`src/rtl/alu_arbiter.sv`:
```
// Round-robin arbiter sharing one external ALU between two requesters.
// Registers operands, captures result/flags, returns them with a done pulse.
module alu_arbiter #(
  parameter int WIDTH    = 16,
  parameter int OP_WIDTH = 4
) (
  input  logic                input_CLK,
  input  logic                input_Reset_n,
  input  logic                input_Valid0,
  input  logic [WIDTH-1:0]    input_A0,
  input  logic [WIDTH-1:0]    input_B0,
  input  logic [OP_WIDTH-1:0] input_ALUOp0,
  input  logic                input_Valid1,
  input  logic [WIDTH-1:0]    input_A1,
  input  logic [WIDTH-1:0]    input_B1,
  input  logic [OP_WIDTH-1:0] input_ALUOp1,
  output logic [WIDTH-1:0]    output_A,
  output logic [WIDTH-1:0]    output_B,
  output logic [OP_WIDTH-1:0] output_ALUOp,
  input  logic [WIDTH-1:0]    input_ALU,
  input  logic                input_Zero,
  input  logic                input_Negative,
  input  logic                input_Carry,
  output logic                output_Done0,
  output logic                output_Done1,
  output logic [WIDTH-1:0]    output_Result,
  output logic                output_Zero,
  output logic                output_Negative,
  output logic                output_Carry,
  output logic                output_Error,
  output logic                output_Busy
);

  typedef enum logic [1:0] {
    IDLE,
    ISSUE,
    DONE
  } state_t;

  state_t state_q;
  state_t state_d;

  logic ptr_q;
  logic gnt_q;
  logic err_q;
  logic req_any;
  logic gnt_sel;
  logic op_legal;

  // Pick the winner: a lone requester, or the pointer's side on a tie.
  always_comb begin
    req_any  = input_Valid0 | input_Valid1;
    gnt_sel  = input_Valid1 & (~input_Valid0 | ptr_q);
    op_legal = (output_ALUOp <= OP_WIDTH'(9)) ||
               (output_ALUOp == OP_WIDTH'(12));
  end

  // State register.
  always_ff @(posedge input_CLK) begin
    if (!input_Reset_n) begin
      state_q <= IDLE;
    end else begin
      state_q <= state_d;
    end
  end

  // Next-state: IDLE -> ISSUE -> DONE -> IDLE, one op every three cycles.
  always_comb begin
    state_d = state_q;
    unique case (state_q)
      IDLE:    if (req_any) state_d = ISSUE;
      ISSUE:   state_d = DONE;
      DONE:    state_d = IDLE;
      default: state_d = IDLE;
    endcase
  end

  // Operand latch on grant, result capture in ISSUE, pointer flip in DONE.
  always_ff @(posedge input_CLK) begin
    if (!input_Reset_n) begin
      ptr_q           <= 1'b0;
      gnt_q           <= 1'b0;
      err_q           <= 1'b0;
      output_A        <= '0;
      output_B        <= '0;
      output_ALUOp    <= '0;
      output_Result   <= '0;
      output_Zero     <= 1'b0;
      output_Negative <= 1'b0;
      output_Carry    <= 1'b0;
    end else begin
      unique case (state_q)
        IDLE: begin
          if (req_any) begin
            gnt_q        <= gnt_sel;
            output_A     <= gnt_sel ? input_A1 : input_A0;
            output_B     <= gnt_sel ? input_B1 : input_B0;
            output_ALUOp <= gnt_sel ? input_ALUOp1 : input_ALUOp0;
          end
        end
        ISSUE: begin
          err_q           <= ~op_legal;
          output_Result   <= op_legal ? input_ALU : '0;
          output_Zero     <= op_legal & input_Zero;
          output_Negative <= op_legal & input_Negative;
          output_Carry    <= op_legal & input_Carry;
        end
        DONE: begin
          ptr_q <= ~gnt_q;
        end
        default: begin
        end
      endcase
    end
  end

  // Done/Error are only ever visible in DONE, so they drop with the state.
  always_comb begin
    output_Busy  = (state_q != IDLE);
    output_Done0 = (state_q == DONE) & ~gnt_q;
    output_Done1 = (state_q == DONE) & gnt_q;
    output_Error = (state_q == DONE) & err_q;
  end

endmodule

```
`config.mk`:
```
export PLATFORM = asap7
export DESIGN_NAME = alu_arbiter
export DESIGN_NICKNAME = d
export VERILOG_FILES = /design/src/rtl/alu_arbiter.sv
export SDC_FILE = /design/constraint.sdc
export NUM_CORES = 1
export LEC_CHECK = 0
export BUFFER_PORTS_ARGS = -buffer_cell BUFx4_ASAP7_75t_R
export CAP_MARGIN = 20
export CORE_ASPECT_RATIO = 1.1
export CORE_UTILIZATION = 49
export CORNER = TC
export DETAILED_ROUTE_END_ITERATION = 16
export GPL_ROUTABILITY_DRIVEN = 1
export GPL_TIMING_DRIVEN = 0
export PLACE_DENSITY = 0.81
export SLEW_MARGIN = 20
export SYNTH_ARGS = -nofsm -noshare
export SYNTH_HDL_FRONTEND = slang
export SYNTH_SLANG_ARGS = --single-unit
```
`constraint.sdc`:
```
# times in ps, capacitances in fF
create_clock -name input_CLK -period 290 [get_ports input_CLK]
set_input_delay 58 -clock input_CLK [delete_from_list [all_inputs] [get_ports input_CLK]]
set_output_delay 58 -clock input_CLK [all_outputs]
set_load 0.5 [all_outputs]
```
== After elaboration in Yosys (flattened, before gate mapping) ==
Cells that the tools add are included.
W data, S select, Z words.

* Register bits: 60
* Input port bits: 95
* Output and inout bits: 59
* Logic and storage cells: 38

* Magnitude comparators: 1
* Equality and inequality tests: 4
* Multiplexer cells: 6
* Bitwise gates (word level): 12
* Reductions and logical operators: 4

{| class="wikitable"
|+ Operators with widths
! kind !! number
|-
| $mux W16 || 3
|-
| $and A1 B1 Y1 || 7
|-
| $eq A4 B4 Y1 const B || 1
|-
| $le A4 B4 Y1 const B || 1
|-
| $mux W4 || 1
|-
| $pmux W2 S2 || 1
|-
| $not A1 Y1 || 3
|-
| $eq A2 B1 Y1 const B || 1
|-
| $eq A2 B2 Y1 const B || 1
|-
| $logic_not A2 Y1 || 1
|-
| $mux W2 || 1
|-
| $ne A2 B2 Y1 const B || 1
|-
| $or A1 B1 Y1 || 2
|-
| $reduce_and A2 Y1 || 1
|-
| $reduce_bool A2 Y1 || 1
|-
| $logic_or A1 B1 Y1 || 1
|}

== Logic depth before layout (Yosys ltp) ==
Gate-level depths: netlist (run 1).

* Depth after elaboration: 4
* Gate-level depth with buffers: 5

==> results.yml, run 1 <==
detailed_routing:
  avgRoutedWirePerCell_microns: 1.77
  drt_iter0_markers: 62
  drtAntennaViolNets: 0
  routed_wl_microns: 1090
  firstDrtPassIters: 4
  vias_per_cell: 6.13
  vias: 3752
  drc: 0
synthesis:
  yosysSeqAreaShare_pct: 38.3
  synthSimpleGateAreaFrac_pct: 9.15
  synth_cell_types: 21
  synth_top_area_cell: "DFFHQNx1"
  synth-xor-area-share_pct: 0
  netlist_top_cells_count: "OA21x2 (111), DFFHQNx1 (60), INVx1 (58), NAND2x1 (38), OAI21x1 (37)"
  synth_compound_area_share_pct: 40.1
  synthesis.nets: 464
  synth_adder_area_share_pct: 0
  async_flop_share_pct: 0
  yosysMostFrequentCell: "OA21x2"
  synth_comb_area_leader: "compound AO/OA/AOI/OAI gates"
  syn_inst: 369
  syn_area_sq_um: 45.7
  synth_top_area_share_pct: 38.3
  ys_ff_latch: 60
  ys_warn_count: 1
  syn_avg_cell_area_sq_um: 0.124
  synth-main-ff-cell: "DFFHQNx1"
  synthTopCellsByArea: "DFFHQNx1 (38%), OA21x2 (25%), OAI21x1 (9.4%)"
cells_and_area:
  final_area_sq_um: 65.5
  final_util_pct: 71.4
  multi_input_area_sq_um: 22.5
  nNetsFinal: 629
  num-fill-cells: 516
  ff_latch_area_sq_um: 17.5
  syn2layout_area_growth_pct: 43.2
  drive_gt1_share_pct: 59.3
  antenna_cells: 0
timing:
  fmax_ghz: 3.66
  fin_crit_ps: 273
  setup_viol: 0
  finalHoldViolations: 0
  skew_ps: 5.64
  fin_setup_tns_ps: 0
  rsz0062_at_grt: "no"
  relSlewSlack_pct: 80.9
  setup_slack_ps: 16.6
  fin_crit_sh_pct: 94.3
  slew_violations: 0
  worst_pin_slew_ps: 61.1
grt:
  grt_usage_pct: 9.99
  grt_max_degree: 11
  first_global_vias: 3906
  grt_overflow: 0
  grt_pass1_wl_microns: 1750
run_status:
  status: "finished, final reports clean"
worst_setup_path:
  end_kind: "output port"
  crit_slowest_cell: "DFFHQNx1"
  regToRegSetupSlack_ps: 51
  cp.arrival_ps: 215
  crit_chain: "NAND2x1 > NOR2x1 > BUFx4"
  required_ps: 232
  crit_fanout: 7
  worst-path-buf-inv: 1
  max_stage_delay_ps: 78
  crit_type: "reg -> out"
  critPathTopFamily: "flip-flops"
  critPathLaunchType: "register"
die:
  io_pins: 154
  initial_core_util_pct: 49.8
  coreArea_sq_um: 91.7
  die_height_microns: 12.1
  die_area_sq_um: 136
  num_rows: 37
  die_w_microns: 11.2
placed_design:
  place_ws_ps: 41.4
  finalWeightedCongestion: 0.560
  hpwl_microns: 866
  placed_area_sq_um: 63.5
  io_buffers: 153
clock_network:
  clockBufferDepth: 2
  clkSlewWorstSetupHoldPaths_ps: 31
  clock_sinks: 60
  postCtsSetupBuffers: 1
  cts_buffers: 9
  holdBufCountCts: 0
  post_cts_resized: 0
  cts_tree: "done"
  cts_max_level: 3
  clk_latency_ps: 63
  clockRootBuffer: "BUFx2"
power_and_ir_drop:
  p_switching_uw: 188
  ir_drop_mv: 4.02
  p_int_uw: 530
  sw_frac_of_total_pct: 26.2
  power.density_mw_per_mm2: 11000
  pwr-share-clk_pct: 28.4
  leakagePower_nw: 62.0
  power_frac_seq_pct: 39.7
  fin_total_pwr_uw: 719
  pwr-share-comb_pct: 31.9
run:
  cap_violations: 0
hold_path:
  hold_class: "in -> reg"
## area by class of cell
type / count / share of cell area (%)
Buffer: 32 / 4.74
Clock buffer: 14 / 2.78
Clock inverter: 1 / 0.111
Inverter: 59 / 3.96
Multi-Input combinational cell: 218 / 34.4
Sequential cell: 60 / 26.7
Tap cell: 74 / 3.30
Timing Repair Buffer: 154 / 24.0
## through the flow
step,hold slack (ps),instances
finish,21.5,612
CTS,20.0,612
detailed placement,63.5,596
global route,15.0,612
floorplan,62.9,369
global placement,62.9,596
## sequential cells by signal (all words and copies together), names as in the netlist
signal	count
state_q	2
output_Carry	1
output_Negative	1
err_q	1
output_Zero	1
output_A	16
output_B	16
ptr_q	1
output_ALUOp	4
gnt_q	1
output_Result	16
## metal layers
metal  share of wire [%]  track usage, %  up-vias  wire [microns]
M7                     0               0        -               0
M6                     0               0        0               0
M5                   7.2            5.03        0              78
M4                    14            6.31       76             148
M3                    44            18.9      231             479
M2                    35            19.3     1881             378
M1                     -               -     1564               -
## cell usage in the layout, fill, tap and decap left out, drive strengths merged
cell type  synthesis  final
AND2               2      2
INV               59     60
DFFHQN            60     60
OA21             111    111
OR2                1      1
OA211              3      3
AOI21              1      1
NAND2             38     38
OAI21             37     37
OR3                1      1
BUF               32    200
AO32              19     19
AND3               2      2
NOR3               1      1
NOR2               2      2
## cell families (layout without fill, tap and decap cells)
| group | count (synthesis) | in the layout |
|---|---|---|
| AO/OA/AOI/OAI | 171 | 171 |
| buffers and inverters | 91 | 260 |
| flip-flops | 60 | 60 |
| AND/OR/NAND/NOR | 47 | 47 |
## final timing paths
check,start,endpoint,cells after the start
setup / recovery,state_q[0]$_SDFFE_PN0P_,output_Done1,3
hold / removal,input_ALU[10],output_Result[10]$_SDFFE_PN0P_,2
setup reg to reg,state_q[0]$_SDFFE_PN0P_,output_A[4]$_SDFFE_PN0P_,5
hold reg to reg,output_Result[10]$_SDFFE_PN0P_,output_Result[10]$_SDFFE_PN0P_,2
## power groups by stage
| stage | combinational [mW] | sequential [mW] | clock [mW] |
|---|---|---|---|
| global placement | 0.228 | 0.296 | 0 |
| CTS | 0.231 | 0.286 | 0.206 |
| detailed placement | 0.229 | 0.296 | 0 |
| floorplan | 0.141 | 0.295 | 0 |
| global route | 0.240 | 0.286 | 0.216 |
| finish | 0.229 | 0.286 | 0.204 |
(Power assumes the default switching activity.)
==> run 2: changes to the inputs <==
--- a/config.mk
+++ b/config.mk
@@ -14,6 +14,7 @@
 export GPL_ROUTABILITY_DRIVEN = 1
 export GPL_TIMING_DRIVEN = 0
 export PLACE_DENSITY = 0.81
+export RECOVER_POWER = 25
 export SLEW_MARGIN = 20
 export SYNTH_ARGS = -nofsm -noshare
 export SYNTH_HDL_FRONTEND = slang
==> run 2 against run 1 <==
- wire length rose by 0.37%
- final cell count did not move
- sequential share of layout area barely moved
- critical endpoint unchanged
==> results.yml, run 2 (same netlist as run 1, synthesis figures left out) <==
grt:
  grt_overflow: 0
  grt_usage_pct: 9.99
  grt_pass1_wl_microns: 1750
  grt_max_degree: 11
  first_global_vias: 3906
worst_setup_path:
  cp.arrival_ps: 215
  crit_chain: "NAND2x1 > NOR2x1 > BUFx4"
  crit_type: "reg -> out"
  regToRegSetupSlack_ps: 33
  path_depth: 3
  critPathTopFamily: "flip-flops"
  reg2reg_from: "state_q[0]$_SDFFE_PN0P_"
  required_ps: 232
  end_kind: "output port"
  timing.rr.end: "output_A[6]$_SDFFE_PN0P_"
  max_stage_delay_ps: 78
  critPathLaunchType: "register"
  crit_fanout: 7
  worst-path-buf-inv: 1
  crit_slowest_cell: "DFFHQNx1"
  rr_worst_depth: 5
timing:
  skew_ps: 5.82
  finalHoldViolations: 0
  relSlewSlack_pct: 79.2
  worst_pin_slew_ps: 66.4
  rsz0062_at_grt: "no"
  fmax_ghz: 3.66
  fin_setup_tns_ps: 0
  fin_crit_sh_pct: 94.3
  slew_violations: 0
  fin_crit_ps: 273
  setup_viol: 0
hold_path:
  hold_class: "in -> reg"
  holdPathStages: 2
  holdPathEnd: "output_Result[10]$_SDFFE_PN0P_"
  min_from: "input_ALU[10]"
clock_network:
  cts_tree: "done"
  clock_sinks: 60
  clockRootBuffer: "BUFx2"
  cts_max_level: 3
  cts_buffers: 9
  holdBufCountCts: 0
  clk_latency_ps: 63
  clockBufferDepth: 2
  clkSlewWorstSetupHoldPaths_ps: 31
  post_cts_resized: 0
cells_and_area:
  final_cells: 612
  drive_gt1_share_pct: 59.3
  antenna_cells: 0
  nNetsFinal: 629
  syn2layout_area_growth_pct: 43.1
  mostFrequentLayoutCell: "BUFx4"
  top_regs: "output_A (16), output_B (16), output_Result (16)"
  final_cell_mix: "BUFx4 (154), OA21x2 (111), DFFHQNx1 (60)"
detailed_routing:
  vias: 3791
  vias_per_cell: 6.19
  drc: 0
  avgRoutedWirePerCell_microns: 1.78
  drtAntennaViolNets: 0
  wl_m4_microns: 149
  wl_m2_microns: 382
  firstDrtPassIters: 4
  routed_wl_microns: 1090
  drt_iter0_markers: 47
  wl_m3_microns: 479
power_and_ir_drop:
  power.density_mw_per_mm2: 11000
  ir_drop_mv: 4.02
  fin_total_pwr_uw: 718
  leakagePower_nw: 61.9
die:
  initial_core_util_pct: 49.8
  coreArea_sq_um: 91.7
  die_area_sq_um: 136
  die_height_microns: 12.1
  io_pins: 154
  die_w_microns: 11.2
  num_rows: 37
placed_design:
  hpwl_microns: 866
  finalWeightedCongestion: 0.560
  io_buffers: 153
  dp_cells: 596
run_status:
  status: "finished, final reports clean"
run:
  cap_violations: 0
run 2: cell count changes in the layout (fill, tap and decap cells not counted):
cell / delta
BUFx6f: -1
BUFx2: +1
run 2: metrics by stage:
stage,utilization (%),area [sq um],worst slack (ps),hold WS [ps]
5_1_grt,71.3,65.4,4.17,15.0
6_report,71.3,65.4,16.7,21.3
2_1_floorplan,-,45.7,70.9,62.9
3_3_place_gp,69.2,63.5,42.9,62.9
4_1_cts,71.4,65.5,15.0,20.0
3_5_place_dp,69.2,63.5,41.4,63.5
run 2: layout make-up:
| class | instances | area, sq um |
|---|---|---|
| multi-input cells | 218 | 22.5 |
| flip-flops and latches | 60 | 17.5 |
| well taps | 74 | 2.16 |
| fillers | 518 | 26.3 |
| plain buffers | 32 | 3.03 |
| clock inverters | 1 | 0.0729 |
| inverters | 59 | 2.60 |
| clock buffers | 14 | 1.82 |
| repair buffers | 154 | 15.7 |
run 2: report_power, final:
part | switching, mW | total (mW) | internal (mW) | leakage [nW]
combinational | 0.0913 | 0.228 | 0.137 | 45.9
sequential | 0.00826 | 0.286 | 0.277 | 13.5
clock | 0.0885 | 0.204 | 0.116 | 2.46
run 2: how the worst max path moves through the flow:
stage | startpoint | endpoint
6_report | state_q[0]$_SDFFE_PN0P_ | output_Done1
5_1_grt | state_q[0]$_SDFFE_PN0P_ | output_Done1
4_1_cts | state_q[0]$_SDFFE_PN0P_ | output_Done1
3_5_place_dp | input_Valid1 | output_A[9]$_SDFFE_PN0P_
3_3_place_gp | input_Valid1 | output_A[6]$_SDFFE_PN0P_
2_1_floorplan | state_q[0]$_SDFFE_PN0P_ | output_A[5]$_SDFFE_PN0P_
run 2: per-layer routing:
metal	track usage (%)	vias to the layer above	share of wire (%)
M4	6.31	76	14
M2	19.3	1918	35
M3	18.9	233	44
M6	0	0	0
M5	5.03	0	7.2
M1	-	1564	-
M7	0	-	0
run 2: what timing repair did:
item                                    CTS  global route
setup buffers                             1             0
endpoints found under the hold margin     0             0
endpoints found under the setup margin    2             0
==> run 3: changes to the inputs <==
--- a/config.mk
+++ b/config.mk
@@ -5,15 +5,15 @@
 export SDC_FILE = /design/constraint.sdc
 export NUM_CORES = 1
 export LEC_CHECK = 0
-export BUFFER_PORTS_ARGS = -buffer_cell BUFx4_ASAP7_75t_R
 export CAP_MARGIN = 20
 export CORE_ASPECT_RATIO = 1.1
-export CORE_UTILIZATION = 49
+export CORE_UTILIZATION = 50
 export CORNER = TC
 export DETAILED_ROUTE_END_ITERATION = 16
+export DONT_BUFFER_PORTS = 1
 export GPL_ROUTABILITY_DRIVEN = 1
 export GPL_TIMING_DRIVEN = 0
-export PLACE_DENSITY = 0.81
+export PLACE_DENSITY = 0.68
 export RECOVER_POWER = 25
 export SLEW_MARGIN = 20
 export SYNTH_ARGS = -nofsm -noshare
==> constraint.sdc (replaced) <==
# times in ps, capacitances in fF
create_clock -name input_CLK -period 330 [get_ports input_CLK]
set_input_delay 66 -clock input_CLK [delete_from_list [all_inputs] [get_ports input_CLK]]
set_output_delay 66 -clock input_CLK [all_outputs]
set_load 0.5 [all_outputs]
==> run 3 against run 2 <==
- sequential share of layout area grew 8.2 points
- hold slack lost 16 ps
- critical path type unchanged
- global-route usage shrank 0.97 points
- worst setup slack gained 34 ps
- die area shrank 1.6%
- non-clock buffer count shrank 149
- total power shrank 21%
- critical endpoint unchanged
- clock skew shrank 0.17 ps
- register-to-register slack gained 60 ps
- largest cell class unchanged
==> results.yml, run 3 (same netlist as run 1, synthesis figures left out) <==
die:
  io_pins: 154
  die_w_microns: 11.1
  coreArea_sq_um: 88.2
  die_area_sq_um: 134
  die_height_microns: 12.0
  num_rows: 36
  initial_core_util_pct: 51.8
worst_setup_path:
  required_ps: 264
  reg2reg_from: "state_q[0]$_SDFFE_PN0P_"
  rr_worst_depth: 5
  crit_fanout: 6
  end_kind: "output port"
  crit_type: "reg -> out"
  critPathLaunchType: "register"
  crit_start: "state_q[1]$_SDFFE_PN0P_"
  cp.arrival_ps: 213
grt:
  grt_max_degree: 11
  first_global_vias: 3096
  grt_pass1_wl_microns: 1530
  grt_usage_pct: 9.02
  grt_overflow: 0
cells_and_area:
  final_area_sq_um: 50.1
  top_regs: "output_A (16), output_B (16), output_Result (16)"
  final_cell_mix: "OA21x2 (111), DFFHQNx1 (60), INVx1 (58)"
  mostFrequentLayoutCell: "OA21x2"
  drive_gt1_share_pct: 43.8
  antenna_cells: 0
  syn2layout_area_growth_pct: 9.60
  nNetsFinal: 480
run_status:
  status: "finished, final reports clean"
detailed_routing:
  wl_m2_microns: 342
  vias: 3211
  wl_m3_microns: 397
  drtAntennaViolNets: 0
  drc: 0
  avgRoutedWirePerCell_microns: 2.16
  vias_per_cell: 6.95
  routed_wl_microns: 996
  wl_m4_microns: 146
  drt_iter0_markers: 38
  firstDrtPassIters: 2
timing:
  fin_crit_ps: 279
  fin_setup_tns_ps: 0
  relSlewSlack_pct: 81.0
  setup_viol: 0
  worst_pin_slew_ps: 60.9
  finalHoldViolations: 0
  slew_violations: 0
  rsz0062_at_grt: "no"
  fin_crit_sh_pct: 84.7
  fmax_ghz: 3.58
  skew_ps: 5.64
power_and_ir_drop:
  fin_total_pwr_uw: 569
  leakagePower_nw: 41.0
  power.density_mw_per_mm2: 11400
  ir_drop_mv: 3.11
clock_network:
  cts_buffers: 9
  cts_tree: "done"
  clk_latency_ps: 62
  clockBufferDepth: 2
  cts_max_level: 3
  clockRootBuffer: "BUFx2"
  postCtsSetupBuffers: 0
  clock_sinks: 60
  clkSlewWorstSetupHoldPaths_ps: 32
hold_path:
  holdPathStages: 1
  hold_class: "in -> reg"
  min_from: "input_ALU[1]"
run:
  cap_violations: 0
placed_design:
  io_buffers: 0
  hpwl_microns: 769
  finalWeightedCongestion: 0.553
  placed_area_sq_um: 47.8
run 3: cell types whose count changed in the layout (fill, tap and decap cells not counted), sizes merged:
cell | previous run | this run
BUF | 200 | 52
run 3: metal layers:
| metal | up-vias | GRT usage, % | share of wire (%) |
|---|---|---|---|
| M3 | 242 | 14.8 | 40 |
| M4 | 95 | 5.14 | 15 |
| M1 | 1267 | - | - |
| M2 | 1607 | 18.6 | 34 |
| M7 | - | 0 | 0 |
| M6 | 0 | 0 | 0 |
| M5 | 0 | 6.70 | 11 |
run 3: worst max-delay path, stage by stage (launching register included):
cell and delay, ps:
DFFHQNx1 77, INVx1 29, NAND2x1 29, NOR2x1 16
run 3: power breakdown:
group | switching (mW) | internal (mW)
combinational | 0.0687 | 0.0683
sequential | 0.00730 | 0.244
clock | 0.0786 | 0.102
total | 0.155 | 0.414
run 3: timing repair:
action                     CTS  global route
resized for setup            0             0
setup endpoints to repair    0             0
hold buffers                 0             5
hold endpoints to repair     0             5
run 3: final timing paths:
path                                         to  slack [ps]
setup / recovery                   output_Done1          51
hold reg to reg   output_Result[6]$_SDFFE_PN0P_          64
hold / removal    output_Result[1]$_SDFFE_PN0P_           6
setup reg to reg       output_B[7]$_SDFFE_PN0P_          93
run 3: final cells by class:
type                            count  area [sq um]
Multi-Input combinational cell    218          22.5
Inverter                           59          2.60
Tap cell                           72          2.10
Clock inverter                      1        0.0729
Buffer                             32          3.11
Clock buffer                       15          1.85
Timing Repair Buffer                5         0.365
Sequential cell                    60          17.5
Fill cell                         486          38.1
run 3: per-stage QoR:
stage / util, % / std cells / hold slack [ps] / worst slack (ps)
detailed placement: 54.2 / 441 / 65.3 / 96.3
CTS: 56.4 / 457 / 3.90 / 49.0
global placement: 54.2 / 441 / 64.8 / 97.0
finish: 56.8 / 462 / 5.68 / 50.5
floorplan: - / 369 / 62.9 / 111
global route: 56.8 / 462 / 0.442 / 35.1
